File: config.mk
export PLATFORM = ihp-sg13g2
export DESIGN_NAME = image_load_reader
export DESIGN_NICKNAME = d
export VERILOG_FILES = /design/src/rtl/image_load_reader.sv
export SDC_FILE = /design/constraint.sdc
export NUM_CORES = 1
export LEC_CHECK = 0
export BUFFER_PORTS_ARGS = -buffer_cell sg13g2_buf_1
export CAP_MARGIN = 40
export CORE_UTILIZATION = 35
export CTS_CLUSTER_DIAMETER = 40
export DETAILED_ROUTE_END_ITERATION = 10
export GPL_TIMING_DRIVEN = 0
export PLACE_DENSITY = 0.6
export SYNTH_ARGS = -nofsm -noshare
export SYNTH_HDL_FRONTEND = slang
export SYNTH_SLANG_ARGS = --single-unit
File: constraint.sdc
create_clock -name clk -period 3 [get_ports clk]
set_clock_uncertainty 0.05 [all_clocks]
set_input_delay 0 -clock clk [delete_from_list [all_inputs] [get_ports clk]]
set_output_delay 0 -clock clk [all_outputs]
set_load 0.02 [all_outputs]
File: src/rtl/image_load_reader.sv
// rtl/image_load_reader.sv - Avalon-MM frame reader emitting one Avalon-ST video packet per start pulse
// Define IMAGE_LOAD_DONE_IRQ_EN to add the sticky irq_done output and its irq_clr input.
module image_load_reader #(
  parameter int DATA_WIDTH     = 10,
  parameter int AVM_WIDTH_LOG  = 4,
  parameter int STORE_WIDTH    = 4,
  parameter int FIFO_DEPTH_LOG = 3
) (
  input  logic                          clk,
  input  logic                          rst,
  output logic [31:0]                   avm_address,
  output logic                          avm_read,
  input  logic [(1<<AVM_WIDTH_LOG)-1:0] avm_readdata,
  input  logic                          avm_waitrequest,
  input  logic                          avm_readdatavalid,
  output logic [DATA_WIDTH-1:0]         dout_data,
  output logic                          dout_valid,
  input  logic                          dout_ready,
  output logic                          dout_startofpacket,
  output logic                          dout_endofpacket,
  input  logic                          sig_en,
  input  logic [31:0]                   sig_address,
  input  logic [31:0]                   sig_image_cnt,
  output logic                          sig_busy
`ifdef IMAGE_LOAD_DONE_IRQ_EN
  ,
  output logic                          irq_done,
  input  logic                          irq_clr
`endif
);

  localparam int W       = 1 << AVM_WIDTH_LOG;
  localparam int PPW     = W / STORE_WIDTH;
  localparam int PPW_LOG = $clog2(PPW);
  localparam int PIX_W   = (PPW_LOG > 0) ? PPW_LOG : 1;
  localparam int DEPTH   = 1 << FIFO_DEPTH_LOG;
  localparam int CNT_W   = FIFO_DEPTH_LOG + 1;
  localparam int SUM_W   = FIFO_DEPTH_LOG + 2;
  localparam logic [31:0] STRIDE = 32'(W / 8);

  typedef enum logic [1:0] {IDLE, HDR, DATA} state_t;

  state_t               state;
  state_t               state_nxt;
  logic [31:0]          frame_words;
  logic [31:0]          words_issued;
  logic [31:0]          pixels_left;
  logic [CNT_W-1:0]     outstanding;
  logic [CNT_W-1:0]     fifo_count;
  logic [FIFO_DEPTH_LOG-1:0] wr_ptr;
  logic [FIFO_DEPTH_LOG-1:0] rd_ptr;
  logic [PIX_W-1:0]     pix_idx;
  logic [W-1:0]         fifo_mem [DEPTH];

  logic                 start;
  logic                 fifo_empty;
  logic                 rd_accept;
  logic                 push;
  logic                 pix_beat;
  logic                 last_pix;
  logic                 pop;
  logic                 eop_accept;
  logic [SUM_W-1:0]     in_flight;
  logic                 room;
  logic [32:0]          words_sum;
  logic [W-1:0]         head_word;
  logic [STORE_WIDTH-1:0] head_pix;

  assign start      = (state == IDLE) && sig_en && (sig_image_cnt != 32'd0);
  assign fifo_empty = (fifo_count == '0);
  assign rd_accept  = avm_read && !avm_waitrequest;
  // Returns with nothing outstanding are leftovers from before a reset.
  assign push       = avm_readdatavalid && (outstanding != '0);
  assign pix_beat   = (state == DATA) && dout_valid && dout_ready;
  assign last_pix   = (pixels_left == 32'd1);
  assign pop        = pix_beat && (last_pix || (pix_idx == PIX_W'(PPW - 1)));
  assign eop_accept = pix_beat && last_pix;

  // Issue is throttled by reserved FIFO space, so every return always fits.
  assign in_flight  = SUM_W'(outstanding) + SUM_W'(fifo_count);
  assign room       = in_flight < SUM_W'(DEPTH);
  assign avm_read   = (state != IDLE) && (words_issued < frame_words) && room;

  assign words_sum  = {1'b0, sig_image_cnt} + 33'(PPW - 1);
  assign head_word  = fifo_mem[rd_ptr];
  assign head_pix   = head_word[int'(pix_idx) * STORE_WIDTH +: STORE_WIDTH];

  always_ff @(posedge clk or posedge rst) begin
    if (rst) begin
      state <= IDLE;
    end else begin
      state <= state_nxt;
    end
  end

  always_comb begin
    state_nxt = state;
    case (state)
      IDLE:    if (start) state_nxt = HDR;
      HDR:     if (dout_ready) state_nxt = DATA;
      DATA:    if (eop_accept) state_nxt = IDLE;
      default: state_nxt = IDLE;
    endcase
  end

  always_comb begin
    dout_valid         = 1'b0;
    dout_data          = '0;
    dout_startofpacket = 1'b0;
    dout_endofpacket   = 1'b0;
    sig_busy           = (state != IDLE);
    case (state)
      HDR: begin
        dout_valid         = 1'b1;
        dout_startofpacket = 1'b1;
      end
      DATA: begin
        if (!fifo_empty) begin
          dout_valid       = 1'b1;
          dout_data        = DATA_WIDTH'(head_pix);
          dout_endofpacket = last_pix;
        end
      end
      default: ;
    endcase
  end

  always_ff @(posedge clk or posedge rst) begin
    if (rst) begin
      avm_address  <= 32'd0;
      frame_words  <= 32'd0;
      words_issued <= 32'd0;
    end else if (start) begin
      avm_address  <= sig_address;
      frame_words  <= 32'(words_sum >> PPW_LOG);
      words_issued <= 32'd0;
    end else if (rd_accept) begin
      avm_address  <= avm_address + STRIDE;
      words_issued <= words_issued + 32'd1;
    end
  end

  always_ff @(posedge clk or posedge rst) begin
    if (rst) begin
      outstanding <= '0;
    end else if (rd_accept && !push) begin
      outstanding <= outstanding + 1'b1;
    end else if (push && !rd_accept) begin
      outstanding <= outstanding - 1'b1;
    end
  end

  always_ff @(posedge clk or posedge rst) begin
    if (rst) begin
      fifo_count <= '0;
      wr_ptr     <= '0;
      rd_ptr     <= '0;
    end else begin
      if (push && !pop) begin
        fifo_count <= fifo_count + 1'b1;
      end else if (pop && !push) begin
        fifo_count <= fifo_count - 1'b1;
      end
      if (push) wr_ptr <= wr_ptr + 1'b1;
      if (pop)  rd_ptr <= rd_ptr + 1'b1;
    end
  end

  always_ff @(posedge clk) begin
    if (push) fifo_mem[wr_ptr] <= avm_readdata;
  end

  // A partial last word is dropped by popping it together with the eop pixel.
  always_ff @(posedge clk or posedge rst) begin
    if (rst) begin
      pixels_left <= 32'd0;
      pix_idx     <= '0;
    end else if (start) begin
      pixels_left <= sig_image_cnt;
      pix_idx     <= '0;
    end else if (pix_beat) begin
      pixels_left <= pixels_left - 32'd1;
      pix_idx     <= pop ? '0 : pix_idx + 1'b1;
    end
  end

`ifdef IMAGE_LOAD_DONE_IRQ_EN
  always_ff @(posedge clk or posedge rst) begin
    if (rst) begin
      irq_done <= 1'b0;
    end else if (eop_accept) begin
      irq_done <= 1'b1;
    end else if (irq_clr) begin
      irq_done <= 1'b0;
    end
  end
`endif

endmodule

======== Yosys cells after proc, flatten, opt, wreduce, memory -nomap -nowiden ========
Memory sizes are Yosys's and may differ from the RTL's.
Index checks and enable logic that the tools add are counted.
cells by class
  add/subtract/negate cells ............... 12
  $mul .................................... 0
  divide/modulo/power cells ............... 0
  $lt $le $gt $ge ......................... 2
  eq/ne operators ......................... 7
  shift-type cells ........................ 1
  muxes and demuxes ....................... 26
  bitwise gates (word level) .............. 0
  reductions and logical operators ........ 29
operators by type and width
  cell                                                  number
  2-to-1 mux 32 bit                                     6
  adder 32 x 2 -> 33 bit, second input constant         1
  adder 32 x 1 -> 32 bit, second input constant         1
  adder 32 x 2 -> 32 bit, second input constant         1
  equality test 32 x 1 -> 1 bit, second input constant  1
  < comparator 32 x 31 -> 1 bit                         1
  nonzero test 32 bit                                   1
  subtractor 32 x 1 -> 32 bit, second input constant    1
  2-to-1 mux 4 bit                                      6
  variable part select 16 x 5 -> 4 bit                  1
  logical AND 1 bit                                     14
  2-to-1 mux 2 bit                                      6
  nonzero test 2 bit                                    5
  adder 4 x 1 -> 4 bit, second input constant           2
  subtractor 4 x 1 -> 4 bit, second input constant      2
  adder 3 x 1 -> 3 bit, second input constant           2
  2-to-1 mux 1 bit                                      6
  != test 2 bit, second input constant                  3
  one-hot mux 2 bit (3 select lines)                    1
  adder 4 x 4 -> 5 bit                                  1
  < comparator 5 x 4 -> 1 bit, second input constant    1
  equality test 2 bit, second input constant            2
  zero test 1 bit                                       4
  zero test 4 bit                                       1
  7 further kinds                                       7
word-level totals
  register bits after elaboration ......... 145
  latch bits .............................. 0
  RAM bits ................................ 128
  bits in read-only memories .............. 0
  input port bits ......................... 86
  word-level logic and storage cells ...... 88
  memories ................................ 1
memories
  memory    depth  width  rd ports  clocked after Yosys merged registers in  write ports  RTL line  source
  fifo_mem  8      16     1         0                                        1            53        logic [W-1:0] fifo_mem [DEPTH];

======== Logic depth before layout (Yosys ltp) ========
Gate-level depths: netlist of the first run.
  depth in word-level cells ............... 9
  gate-level depth with buffers ........... 14
  gate-level depth less buffers ........... 9

======== Worst setup path before layout of the first run ========
Ideal clock, no wire load.
  path kind ............................... register to register
  from .................................... reg words_issued[3]
  to ...................................... reg words_issued[29]
  arrival ................................. 1.961 ns
  required time ........................... 2.832 ns
  setup slack ............................. 0.871 ns
  cell stages (with the launch flop) ...... 14
  path buffers ............................ 4
  path through ............................ dfrbpq_1 buf_16 and4_1 buf_8 and3_1 buf_4 nand3_1 nor3_2 and3_1 nand4_1 buf_4 nor4_2 nand4_1 mux2_1
on the way
  cells in the longest elaborated chain, start to end .. 5
  elaborated cells on any way between the ends .. 8
  classes of those cells .................. add/sub (1); order compare (1); mux (2); reduce/logical (4)
RTL lines
  item                             RTL line  source
  start: declaration               46        logic [31:0] words_issued;
  start signal: assignment         139       words_issued <= words_issued + 32'd1;
  < comparator 32 x 31 -> 1 bit    82        assign avm_read = (state != IDLE) && (words_issued < frame_words) && room;
  logical AND 1 bit (2 in series)  82
  logical AND 1 bit                71        assign rd_accept = avm_read && !avm_waitrequest;
  nonzero test 2 bit (no line)     n/a
Several ways; a longest one is shown, not always the timed one. The select of a mux whose other input is x is not followed.
A chain may end at the register's enable or synchronous reset.

======== Worst setup path after layout of the first run ========
  from .................................... in sig_image_cnt[0]
  to ...................................... reg avm_address[15]
on the way
  cells in the longest elaborated chain, start to end .. 3
  elaborated cells on any way between the ends .. 4
  classes of those cells .................. mux (1); reduce/logical (3)
RTL lines
  item                                                            RTL line  source
  start: declaration                                              23        input logic [31:0] sig_image_cnt,
  nonzero test 32 bit *                                           69        assign start = (state == IDLE) && sig_en && (sig_image_cnt != 32'd0);
  logical AND 1 bit *                                             69
  2-to-1 mux 32 bit / nonzero test 2 bit (equally long branches)  n/a
  end signal: assignment                                          134       avm_address <= sig_address;
  end signal: assignment                                          138       avm_address <= avm_address + STRIDE;
  end: declaration                                                11        output logic [31:0] avm_address,
Every way passes the cells marked *; elsewhere a longest branch is shown, timed or not.

==> results of run 1 <==
worst max-delay path, stage by stage:
cell and delay, ns:
dlygate4sd3_1 0.36, buf_1 0.12, or2_1 0.12, buf_1 0.13, nor3_1 0.11, nand4_1 0.21
nor2_1 0.15, or3_1 0.12, buf_1 0.10, buf_1 0.19, buf_1 0.18, buf_1 0.23
buf_1 0.22, buf_1 0.31, a21oi_1 0.14, dlygate4sd3_1 0.41
area by class of cell:
class                   count  area, um^2
inverters                  58         316
multi-input cells         946       11600
fillers                  4171       39500
plain buffers             132        1160
clock buffers             111        4750
flip-flops and latches    273       13400
clock inverters            30         192
tie cells                 134         973
repair buffers            275        2860
per-layer routing:
layer | share of wire | vias up | wire, um
Metal2 | 0.53 | 5449 | 31300
Metal5 | 0 | - | 0
Metal3 | 0.44 | 209 | 26100
Metal4 | 0.023 | 0 | 1360
Metal1 | - | 6089 | -
power by group:
group | internal [uW] | switching, uW
sequential | 7080 | 627
combinational | 1890 | 1870
clock | 5080 | 1740
total | 14100 | 4240
placed cells by master, fill, tap and decap left out, types with 22 or more instances in the layout:
cell and n:
nand2b_1 42, nand3_1 49, tiehi 128, nor3_1 41, dfrbpq_1 273, inv_1 76
buf_16 99, mux4_1 40, nor4_1 33, mux2_1 143, nand4_1 27, a21oi_1 41
and2_1 22, buf_1 290, xnor2_1 67, dlygate4sd3_1 95, nand2_1 136, o21ai_1 112
xor2_1 24, nor2b_1 23, nor2_1 62
stage by stage:
step	cells	setup TNS (ns)	utilization	setup slack, ns	hold slack [ns]
floorplan	1543	0	-	0.269	0.0456
global placement	1643	-132.28	0.377	-0.993	0.108
detailed placement	1720	0	0.384	0.250	0.110
CTS	1956	0	0.471	0.0973	0.00682
global route	1959	0	0.471	0.0293	0.0287
finish	1959	0	0.471	0.134	0.0452
how the worst max path moves through the flow:
stage | start | to | slack [ns] | cells after the start
floorplan | rst | avm_address[0] | 0.27 | 1
global placement | rst | words_issued[7] | -0.99 | 2
detailed placement | outstanding[1] | words_issued[10] | 0.25 | 15
CTS | words_issued[12] | avm_address[15] | 0.1 | 15
global route | sig_image_cnt[1] | avm_address[15] | 0.03 | 16
finish | sig_image_cnt[0] | avm_address[15] | 0.13 | 16
cells by family (layout without fill, tap and decap cells):
kind of cell | after synthesis | count (layout) | synth area share
AOI/OAI and AO/OA | 188 | 188 | 0.0688
xor gates and xnor gates | 91 | 91 | 0.0499
buffers and inverters | 190 | 606 | 0.0558
DFF | 273 | 273 | 0.506
muxes | 183 | 183 | 0.156
other | 2 | 134 | 0.000549
and+or+nand+nor | 484 | 484 | 0.164
flip-flops by register name, indices dropped and copies added, names as in the netlist:
name,count
fifo_mem,128
words_issued,32
avm_address,32
pix_idx,2
wr_ptr,3
outstanding,4
frame_words,31
fifo_count,4
rd_ptr,3
state,2
pixels_left,32
timing repair:
| item | in CTS | in global routing |
|---|---|---|
| setup buffers | 0 | 3 |
| endpoints found under the setup margin | 0 | 3 |
| endpoints found under the hold margin | 242 | 0 |
| hold buffers | 95 | 0 |
| resized for setup | 0 | 3 |
==> key figures, run 1 <==
Status
  • Status: finished, violations left
  • Violated checks: fanout limit

CTS
  • Worst skew pair latency: 0.41 ns
  • Max H-tree Level: 4
  • Clock slew at the register clock pins of the worst setup and hold paths: 0.02 ns
  • Root buf cell: buf_8
  • Worst-case clock buffer depth: 3
  • Clock Sink Count: 273
  • Number of CTS-inserted buffers: 82
  • Clock tree from TritonCTS: built

Timing
  • Finish-stage setup viols: 0
  • Worst slew pin tran: between 0.5 and 0.6 ns
  • Peak Freq: 0.349 GHz
  • Final max-slew violation count: 0
  • Setup repair after global routing missed its margin: no
  • Worst-case headroom to the max-slew limit: 0.779
  • Max-fanout violation count: 1
  • Min Clock Period, post-route: 2.87 ns
  • Final critical-path share of the clock period: 0.955
  • Final hold violations: 0

Floorplan
  • DIE HEIGHT: 310 um
  • Total core area: 0.0747 mm^2
  • Die boundary width: 310 um
  • Overall die area: 0.0961 mm^2
  • Number of primary I/O pins: 133
  • Standard-cell row count: ~70
  • Starting density of the core: 0.354
  • Well-tap cell count: 0

Logic synthesis
  • Dominant cells by area after synthesis: dfrbpq_1 (51%), mux2_1 (9.8%), mux4_1 (5.8%)
  • Number of instances in the synthesized netlist: 1411
  • Yosys warns: 1
  • Part of the Yosys area used for sequential elements: 0.506
  • Ys flop type: dfrbpq_1
  • Netlist area before placement: 0.0265 mm^2
  • Seq cells post-synth: 273
  • Commonest cells post-synth: dfrbpq_1 (273), mux2_1 (143), nand2_1 (136), buf_1 (114), o21ai_1 (112)
  • Dominant cell by count in the synthesized netlist: dfrbpq_1
  • Fraction of synthesized cell area taken by the top area cell type: 0.506
  • Average size of a mapped cell: between 15 and 20 um^2
  • Cell taking the most area after synthesis: dfrbpq_1
  • Unique masters post-synth: 35

Global routing
  • Pin count of the biggest net entering global routing: 17
  • GR Util Metal3: 0.126
  • Most crowded layer after global routing: Metal2
  • Antenna violations before repair: 0
  • First-pass GRT wire length: between 80000 and 90000 um
  • Via count of the first global-routing pass: roughly 12000
  • Overall fraction of global-route tracks in use: 0.0789
  • Global-route congestion overflow total: 0
  • GRT Metal2 Usage: 0.195
  • GRT Metal4 Usage: 0.000659

Detailed routing
  • DRC violation count after routing: 0
  • DRT Pass-1 Iters: 4
  • Final WL: around 60000 um
  • Post-route ant nets: 0
  • Count of vias placed by the detailed router: 11700
  • Detailed Route Iter0 Violations: between 500 and 600
  • Routed wirelength normalized by instance count: ~30 um
  • Average vias per placed instance: 6.00

Run
  • Maxcap violations: 0

Placed design
  • Placement Cell Area: 0.0287 mm^2
  • Post-DP HPWL: 44000 um
  • Routability cong.: ~0.51
  • Port-buffer cells: 100

Worst setup path
  • Register-to-register setup slack: 0.22 ns
  • Critical register-to-register path endpoint: avm_address[15]
  • Maximum fanout along the worst path: 8
  • Worst Setup Start Kind: input pin
  • Arrival time at the worst endpoint: about 3.1 ns
  • Setup crit end kind: flip-flop
  • Worst r2r src: words_issued[12]
  • R2R cell count: 16
  • Setup Crit Path Kind: input pin to flip-flop
  • Required time at the worst-slack endpoint: 3.24 ns

Finish
  • Final standard cell area without fillers: between 0.03 and 0.04 mm^2
  • Fraction of final layout cells with drive strength greater than 1: 0.0766
  • Area growth from synthesis to final layout: 33.2%
  • Post-layout nets: 1988
  • Antenna cell count: 0

Min path
  • Min-Delay Startpoint: sig_en
  • Hold path endpoint: pixels_left[2]
  • Min-Delay Path Class: input pin to flip-flop
  • Number of cells on the worst hold path: 6

Pwr
  • Post-layout total power: between 15000 and 20000 uW
  • Max VDD drop: 6300 uV
  • P_leak: 2.76 uW
  • Total power divided by cell area: 519 mW/mm^2
(Power assumes the default switching activity.)
==> run 2, diff against run 1 <==
--- a/config.mk
+++ b/config.mk
@@ -5,13 +5,15 @@
 export SDC_FILE = /design/constraint.sdc
 export NUM_CORES = 1
 export LEC_CHECK = 0
+export ABC_AREA = 1
 export BUFFER_PORTS_ARGS = -buffer_cell sg13g2_buf_1
 export CAP_MARGIN = 40
-export CORE_UTILIZATION = 35
+export CORE_UTILIZATION = 45
 export CTS_CLUSTER_DIAMETER = 40
 export DETAILED_ROUTE_END_ITERATION = 10
 export GPL_TIMING_DRIVEN = 0
-export PLACE_DENSITY = 0.6
+export PLACE_DENSITY = 0.72
+export SETUP_SLACK_MARGIN = 0.4
 export SYNTH_ARGS = -nofsm -noshare
 export SYNTH_HDL_FRONTEND = slang
 export SYNTH_SLANG_ARGS = --single-unit
==> key figures, run 2 <==
Global routing
  • Pin count of the biggest net entering global routing: 17 (unchanged)
  • Most crowded layer after global routing: Metal2
  • Antenna violations before repair: 0 (unchanged)
  • Global-route congestion overflow total: 0 (unchanged)
  • Overall fraction of global-route tracks in use: 0.116 (+0.0369)
  • GR Util Metal3: 0.165 (+0.0388)
  • First-pass GRT wire length: 103000 um (+17%)
  • GRT Metal2 Usage: 0.294 (+0.0980)
  • Via count of the first global-routing pass: 14500 (+21%)
  • GRT Metal4 Usage: 0.0200 (+0.0194)

CTS
  • Max H-tree Level: 4 (unchanged)
  • Clock Sink Count: 273 (unchanged)
  • Number of CTS-inserted buffers: 74 (-9.8%)
  • Clock tree from TritonCTS: built
  • Clock slew at the register clock pins of the worst setup and hold paths: 0.02 ns (about the same)
  • Worst-case clock buffer depth: 3 (unchanged)
  • Root buf cell: buf_8
  • Worst skew pair latency: 0.39 ns (-0.02 ns)

Run
  • Maxcap violations: 0 (unchanged)

Logic synthesis
  • Number of instances in the synthesized netlist: 1804 (+28%)
  • Netlist area before placement: 0.0264 mm^2 (about the same)
  • Ys flop type: dfrbpq_1
  • Part of the Yosys area used for sequential elements: 0.506 (about the same)
  • Average size of a mapped cell: 14.7 um^2 (-22%)
  • Unique masters post-synth: 34 (-2.9%)
  • Fraction of synthesized cell area taken by the top area cell type: 0.506 (about the same)
  • Dominant cells by area after synthesis: dfrbpq_1 (51%), nand2_1 (8.3%), o21ai_1 (8.1%)
  • Dominant cell by count in the synthesized netlist: nand2_1
  • Yosys warns: 1 (unchanged)
  • Commonest cells post-synth: nand2_1 (301), dfrbpq_1 (273), o21ai_1 (237), inv_1 (205), nand3_1 (129)
  • Cell taking the most area after synthesis: dfrbpq_1
  • Seq cells post-synth: 273 (unchanged)

Pwr
  • Max VDD drop: 14900 uV (+140%)
  • P_leak: 1.67 uW (-40%)
  • Total power divided by cell area: 506 mW/mm^2 (-2.6%)

Floorplan
  • Total core area: 0.0576 mm^2 (-23%)
  • DIE HEIGHT: 277 um (-11%)
  • Standard-cell row count: 63 (-13%)
  • Overall die area: 0.0769 mm^2 (-20%)
  • Number of primary I/O pins: 133 (unchanged)
  • Well-tap cell count: 0 (unchanged)
  • Starting density of the core: 0.459 (+0.105)
  • Die boundary width: 277 um (-11%)

Timing
  • Finish-stage setup viols: 0 (unchanged)
  • Final critical-path share of the clock period: 0.876 (-0.0798)
  • Worst-case headroom to the max-slew limit: 0.856 (+0.0766)
  • Final max-slew violation count: 0 (unchanged)
  • Max-fanout violation count: 1 (unchanged)
  • Setup_tns: 0 ns (unchanged)
  • Peak Freq: 0.381 GHz (+9.1%)
  • Worst slew pin tran: 0.361 ns (-0.192 ns)
  • Final hold violations: 0 (unchanged)
  • Min Clock Period, post-route: 2.63 ns (-0.239 ns)
  • Setup repair after global routing missed its margin: yes

Placed design
  • Post-DP HPWL: 50900 um (+16%)
  • Port-buffer cells: 125 (+25%)
  • Routability cong.: 0.488 (-4.7%)
  • Placement Cell Area: 0.0291 mm^2 (+1.2%)
  • Placed instance count: 2165 (+26%)

Finish
  • Commonest non-fill, non-tap cells in the layout: buf_1 (356), nand2_1 (297), dfrbpq_1 (268)
  • Commonest non-fill, non-tap cell in the layout: buf_1
  • Fill cell total of the finished layout: 2861 (-31%)
  • Area growth from synthesis to final layout: 34.0%
  • Post-route non-filler standard cell count: 2433 (+24%)
  • Post-layout nets: 2478 (+25%)
  • Antenna cell count: 0 (unchanged)
  • Final standard cell area without fillers: 0.0354 mm^2 (+0.50%)
  • Utilization after layout: 0.615 (+0.143)
  • Flip-flop count of the largest register, all copies and words added: 128 (unchanged)
  • Fraction of final layout cells with drive strength greater than 1: 0.0797 (+0.00317)
  • Register bank with the most flops: fifo_mem

Worst setup path
  • Worst Setup Start Kind: flip-flop
  • Required time at the worst-slack endpoint: 3.21 ns (-0.03 ns)
  • Arrival time at the worst endpoint: 2.84 ns (-0.26 ns)
  • Setup Crit Path Kind: flip-flop to flip-flop
  • Maximum fanout along the worst path: 4 (-4)
  • Setup crit end kind: flip-flop

Min path
  • Min-Delay Path Class: input pin to flip-flop

Detailed routing
  • Wl on Metal2: 35000 um (+12%)
  • Average vias per placed instance: 6.22 (+3.8%)
  • Detailed Route Iter0 Violations: 1037 (+95%)
  • DRC violation count after routing: 0 (unchanged)
  • Post-route ant nets: 0 (unchanged)
  • DRT Pass-1 Iters: 5 (+1)
  • Detailed-routed wire length on Metal4: 7350 um (+440%)
  • Routed wirelength normalized by instance count: 28.6 um (-4.7%)
  • Count of vias placed by the detailed router: 15100 (+29%)
  • Detail Route Metal3 WL: 27200 um (+4.0%)
  • Final WL: 69600 um (+18%)

Status
  • Status: finished, violations left
  • Violated checks: fanout limit
-- run 2: what timing repair did --
action | 4_1_cts | 5_1_grt
setup buffers | 11 | 44
setup endpoints to repair | 25 | 80
gates resized for setup | 4 | 31
endpoints found under the hold margin | 229 | 0
pin swaps | 7 | 33
hold buffers | 96 | 0
gates cloned | 0 | 0
-- run 2: cell families after synthesis --
family | Yosys count | synth area share
DFF | 273 | 0.506
muxes | 3 | 0.00206
AOI/OAI and AO/OA | 415 | 0.152
other | 2 | 0.000549
xor gates and xnor gates | 44 | 0.0242
buffers and inverters | 303 | 0.0704
and+or+nand+nor | 764 | 0.245
-- run 2: critical path, cell delays in order (launching register included) --
cell      delay, ns
dfrbpq_2       0.20
nand2_2        0.08
nor2_2         0.08
nand4_1        0.16
nor2_2         0.11
nand2_2        0.07
nor2_2         0.08
nand2_2        0.08
nor2_2         0.08
nand2_2        0.07
nor2_2         0.10
nand2_2        0.07
nor2_2         0.11
nand2_2        0.06
nor2b_2        0.08
nand2_2        0.07
nor3_2         0.10
nand4_1        0.12
buf_2          0.12
nor3_2         0.12
nand3_1        0.16
xor2_1         0.11
nand2_1        0.08
nand2b_1       0.07
nand2_1        0.05
-- run 2: path summary, 6_finish.rpt --
path,from,slack [ns],end,cells past startpoint
hold reg to reg,words_issued[31],0.23,words_issued[31],1
max in group asynchronous,rst,2.10,frame_words[17],6
setup reg to reg,avm_address[1],0.37,avm_address[28],24
hold / removal,avm_waitrequest,0.08,words_issued[11],7
setup / recovery,avm_address[1],0.37,avm_address[28],24
min in group asynchronous,rst,0.19,avm_address[31],4
-- run 2: cell type report --
type / count / area (um^2) / area share
Tie cell: 134 / 973 / 0.0275
Sequential cell: 273 / 13400 / 0.378
Inverter: 208 / 1150 / 0.0324
Buffer: 95 / 729 / 0.0206
Timing Repair Buffer: 380 / 3700 / 0.105
Clock inverter: 23 / 167 / 0.00471
Multi-Input combinational cell: 1226 / 11200 / 0.317
Clock buffer: 94 / 4090 / 0.115
-- run 2: layer usage --
metal / vias up / part of all wire
Metal1: 7330 / -
Metal2: 6993 / 0.50
Metal3: 811 / 0.39
Metal4: 7 / 0.11
Metal5: - / 0.0012
-- run 2: per-stage QoR --
step	setup slack, ns	power (uW)	hold slack (ns)
2_1_floorplan	0.551	10200	0.0321
4_1_cts	0.359	17700	0.0132
5_1_grt	0.200	18700	0.0845
3_5_place_dp	0.116	11600	0.136
3_3_place_gp	0.190	11200	0.130
6_report	0.373	17900	0.0849
-- run 2: power breakdown --
| group | internal, uW | switching (uW) |
|---|---|---|
| clock network | 4380 | 1590 |
| registers | 7000 | 628 |
| logic | 1610 | 2710 |
| total | 13000 | 4920 |
==> run 3, diff against run 2 <==
--- a/config.mk
+++ b/config.mk
@@ -9,6 +9,7 @@
 export BUFFER_PORTS_ARGS = -buffer_cell sg13g2_buf_1
 export CAP_MARGIN = 40
 export CORE_UTILIZATION = 45
+export CTS_BUF_LIST = sg13g2_buf_4
 export CTS_CLUSTER_DIAMETER = 40
 export DETAILED_ROUTE_END_ITERATION = 10
 export GPL_TIMING_DRIVEN = 0
==> key figures, run 3 (synthesis gave the netlist of run 2 again) <==
Status
  • Status: finished, violations left
  • Violated checks: fanout limit

Timing
  • Peak Freq: 0.379 GHz (-0.32%)
  • Final max-slew violation count: 0 (unchanged)
  • Worst-case headroom to the max-slew limit: 0.861 (+0.00454)
  • Finish-stage setup viols: 0 (unchanged)
  • Worst slew pin tran: 0.350 ns (-0.0114 ns)
  • Max-fanout violation count: 1 (unchanged)
  • Setup WS post-layout: 0.365 ns (-0.00834 ns)
  • Min Clock Period, post-route: 2.64 ns (+0.00834 ns)
  • Setup_tns: 0 ns (unchanged)
  • Final critical-path share of the clock period: 0.878 (+0.00278)
  • Final hold violations: 0 (unchanged)
  • Setup repair after global routing missed its margin: yes

Worst setup path
  • Largest stage delay on the critical path: 0.20 ns (about the same)
  • Cell-by-cell listing of the critical path: nand2_2 -> nor2_2 -> nand4_1 -> nor2_2 -> nand2_2 -> nor2_2 -> nand2_2 -> nor2_2 -> nand2_2 -> nor2_2 -> nand2_2 -> nor2_2 -> nand2_2 -> nor2b_2 -> nand2_2 -> nor3_2 -> nand4_1 -> buf_2 -> buf_1 -> buf_1 -> buf_2 -> nor2_2 -> o21ai_1 -> a221oi_1
  • Maximum fanout along the worst path: 4 (unchanged)
  • Arrival time at the worst endpoint: 2.86 ns (+0.02 ns)
  • Slowest-stage cell, CP: dfrbpq_2
  • Setup Crit Path Kind: flip-flop to flip-flop
  • Worst Setup Start Kind: flip-flop
  • Register-to-register setup slack: 0.36 ns (about the same)
  • Setup crit end kind: flip-flop
  • Required time at the worst-slack endpoint: 3.22 ns (about the same)

CTS
  • Worst skew pair latency: 0.43 ns (+0.04 ns)
  • Worst-case clock buffer depth: 3 (unchanged)
  • Clock tree from TritonCTS: built
  • Max H-tree Level: 4 (unchanged)
  • Root buf cell: buf_4
  • Number of CTS-inserted buffers: 74 (unchanged)
  • Clock slew at the register clock pins of the worst setup and hold paths: 0.05 ns (+0.03 ns)
  • Clock Sink Count: 273 (unchanged)

Pwr
  • Sw frac: 0.311 (+0.0359)
  • Max VDD drop: 7660 uV (-48%)
  • Combinational group share of total power: 0.305 (+0.064)
  • Internal Dissipation: 9650 uW (-26%)
  • Psw: 4350 uW (-12%)
  • Share of total power in the clock network: 0.154 (-0.179)
  • Total power divided by cell area: 428 mW/mm^2 (-15%)
  • P_leak: 1.73 uW (+3.9%)
  • Post-layout total power: 14000 uW (-22%)
  • Register share of total power: 0.541 (+0.115)

Floorplan
  • Starting density of the core: 0.459 (unchanged)
  • Die boundary width: 277 um (unchanged)
  • Standard-cell row count: 63 (unchanged)
  • Overall die area: 0.0769 mm^2 (unchanged)
  • Number of primary I/O pins: 133 (unchanged)
  • Total core area: 0.0576 mm^2 (unchanged)
  • Well-tap cell count: 0 (unchanged)
  • DIE HEIGHT: 277 um (unchanged)

Global routing
  • Antenna violations before repair: 0 (unchanged)
  • Global-route congestion overflow total: 0 (unchanged)
  • First-pass GRT wire length: 99400 um (-3.8%)
  • Overall fraction of global-route tracks in use: 0.111 (-0.00481)
  • Via count of the first global-routing pass: 14400 (-1.3%)
  • Pin count of the biggest net entering global routing: 17 (unchanged)

Placed design
  • Routability cong.: 0.488 (unchanged)
  • Worst slack after detailed placement: 0.116 ns (unchanged)
  • Port-buffer cells: 125 (unchanged)
  • Post-DP HPWL: 50900 um (unchanged)

Finish
  • Area growth from synthesis to final layout: 23.7%
  • Antenna cell count: 0 (unchanged)
  • Post-layout nets: 2486 (+0.32%)
  • Flip-flop count of the largest register, all copies and words added: 128 (unchanged)
  • Fraction of final layout cells with drive strength greater than 1: 0.0782 (-0.00149)
  • Fill cell total of the finished layout: 3122 (+9.1%)
  • Commonest non-fill, non-tap cell in the layout: buf_1
  • Commonest non-fill, non-tap cells in the layout: buf_1 (370), nand2_1 (297), dfrbpq_1 (270)
  • Register bank with the most flops: fifo_mem

Detailed routing
  • Count of vias placed by the detailed router: 15000 (-1.2%)
  • Final WL: 66500 um (-4.4%)
  • Post-route ant nets: 0 (unchanged)
  • Routed wirelength normalized by instance count: 27.2 um (-4.7%)
  • DRC violation count after routing: 0 (unchanged)
  • Detailed Route Iter0 Violations: 1006 (-3.0%)
  • Average vias per placed instance: 6.13 (-1.6%)
  • DRT Pass-1 Iters: 7 (+2)

Run
  • Maxcap violations: 0 (unchanged)

Min path
  • Min-Delay Path Class: input pin to flip-flop
## run 3: changes by cell type in the layout (fill, tap and decap cells not counted)
cell,before,now
buf_16,86,0
buf_4,5,88
buf_1,356,370
inv_4,6,17
buf_8,11,2
buf_2,15,10
nor2_1,96,92
nor2_2,18,22
dfrbpq_1,268,270
dfrbpq_2,5,3
dlygate4sd3_1,96,94
inv_8,0,2
inv_1,212,213
inv_2,13,12
## run 3: worst max-delay path: cells and delay by family, from the launching register on
| family | cells | cell delay (ns) |
|---|---|---|
| AND/OR/NAND/NOR | 18 | 1.62 |
| buffers and inverters | 4 | 0.35 |
| AO/OA/AOI/OAI | 2 | 0.26 |
| flip-flops | 1 | 0.20 |
## run 3: through the flow
step | std cells | util | hold WS [ns] | instance area, um^2
after floorplan | 1936 | - | 0.0321 | 27400
after global placement | 2061 | 0.491 | 0.130 | 28300
after detailed placement | 2165 | 0.504 | 0.136 | 29100
after CTS | 2388 | 0.559 | 0.0397 | 32200
after global routing | 2441 | 0.567 | 0.0292 | 32700
final | 2441 | 0.567 | 0.0400 | 32700
## run 3: power groups by stage
stage          logic, uW  registers (uW)  clock network [uW]
6_report            4270            7580                2160
3_5_place_dp        3980            7620                   0
2_1_floorplan       2610            7550                   0
3_3_place_gp        3640            7580                   0
4_1_cts             4120            7550                2140
5_1_grt             4730            7670                2320
## run 3: cell type report
type / count / area [um^2] / area share
sequential: 273 / 13400 / 0.409
buffer: 95 / 731 / 0.0224
multi-input combinational: 1226 / 11200 / 0.344
clock buffer: 81 / 1180 / 0.0360
clock inverter: 36 / 323 / 0.00988
inverter: 208 / 1140 / 0.0350
timing repair buffer: 388 / 3730 / 0.114
tie: 134 / 973 / 0.0297
## run 3: metal layers
metal	routed length (um)	share of wire	GRT usage	vias up
Metal5	89	0.0013	0	-
Metal4	6260	0.094	0.0115	14
Metal3	26900	0.40	0.164	784
Metal2	33300	0.50	0.281	6804
Metal1	-	-	-	7351
## run 3: what timing repair did
action                     CTS  global route
setup buffers               12            53
gates resized for setup      5            26
hold endpoints to repair   229             0
setup endpoints to repair   22            65
hold buffers                94             0
pin swaps                    7            35
## run 3: path summary, 6_finish.rpt
path / from / endpoint / depth (start not counted)
max in group asynchronous: rst / frame_words[17] / 6
setup reg to reg: avm_address[1] / avm_address[25] / 24
min in group asynchronous: rst / avm_address[31] / 4
hold / removal: avm_waitrequest / words_issued[11] / 7
setup / recovery: avm_address[1] / avm_address[25] / 24
hold reg to reg: words_issued[31] / words_issued[31] / 1
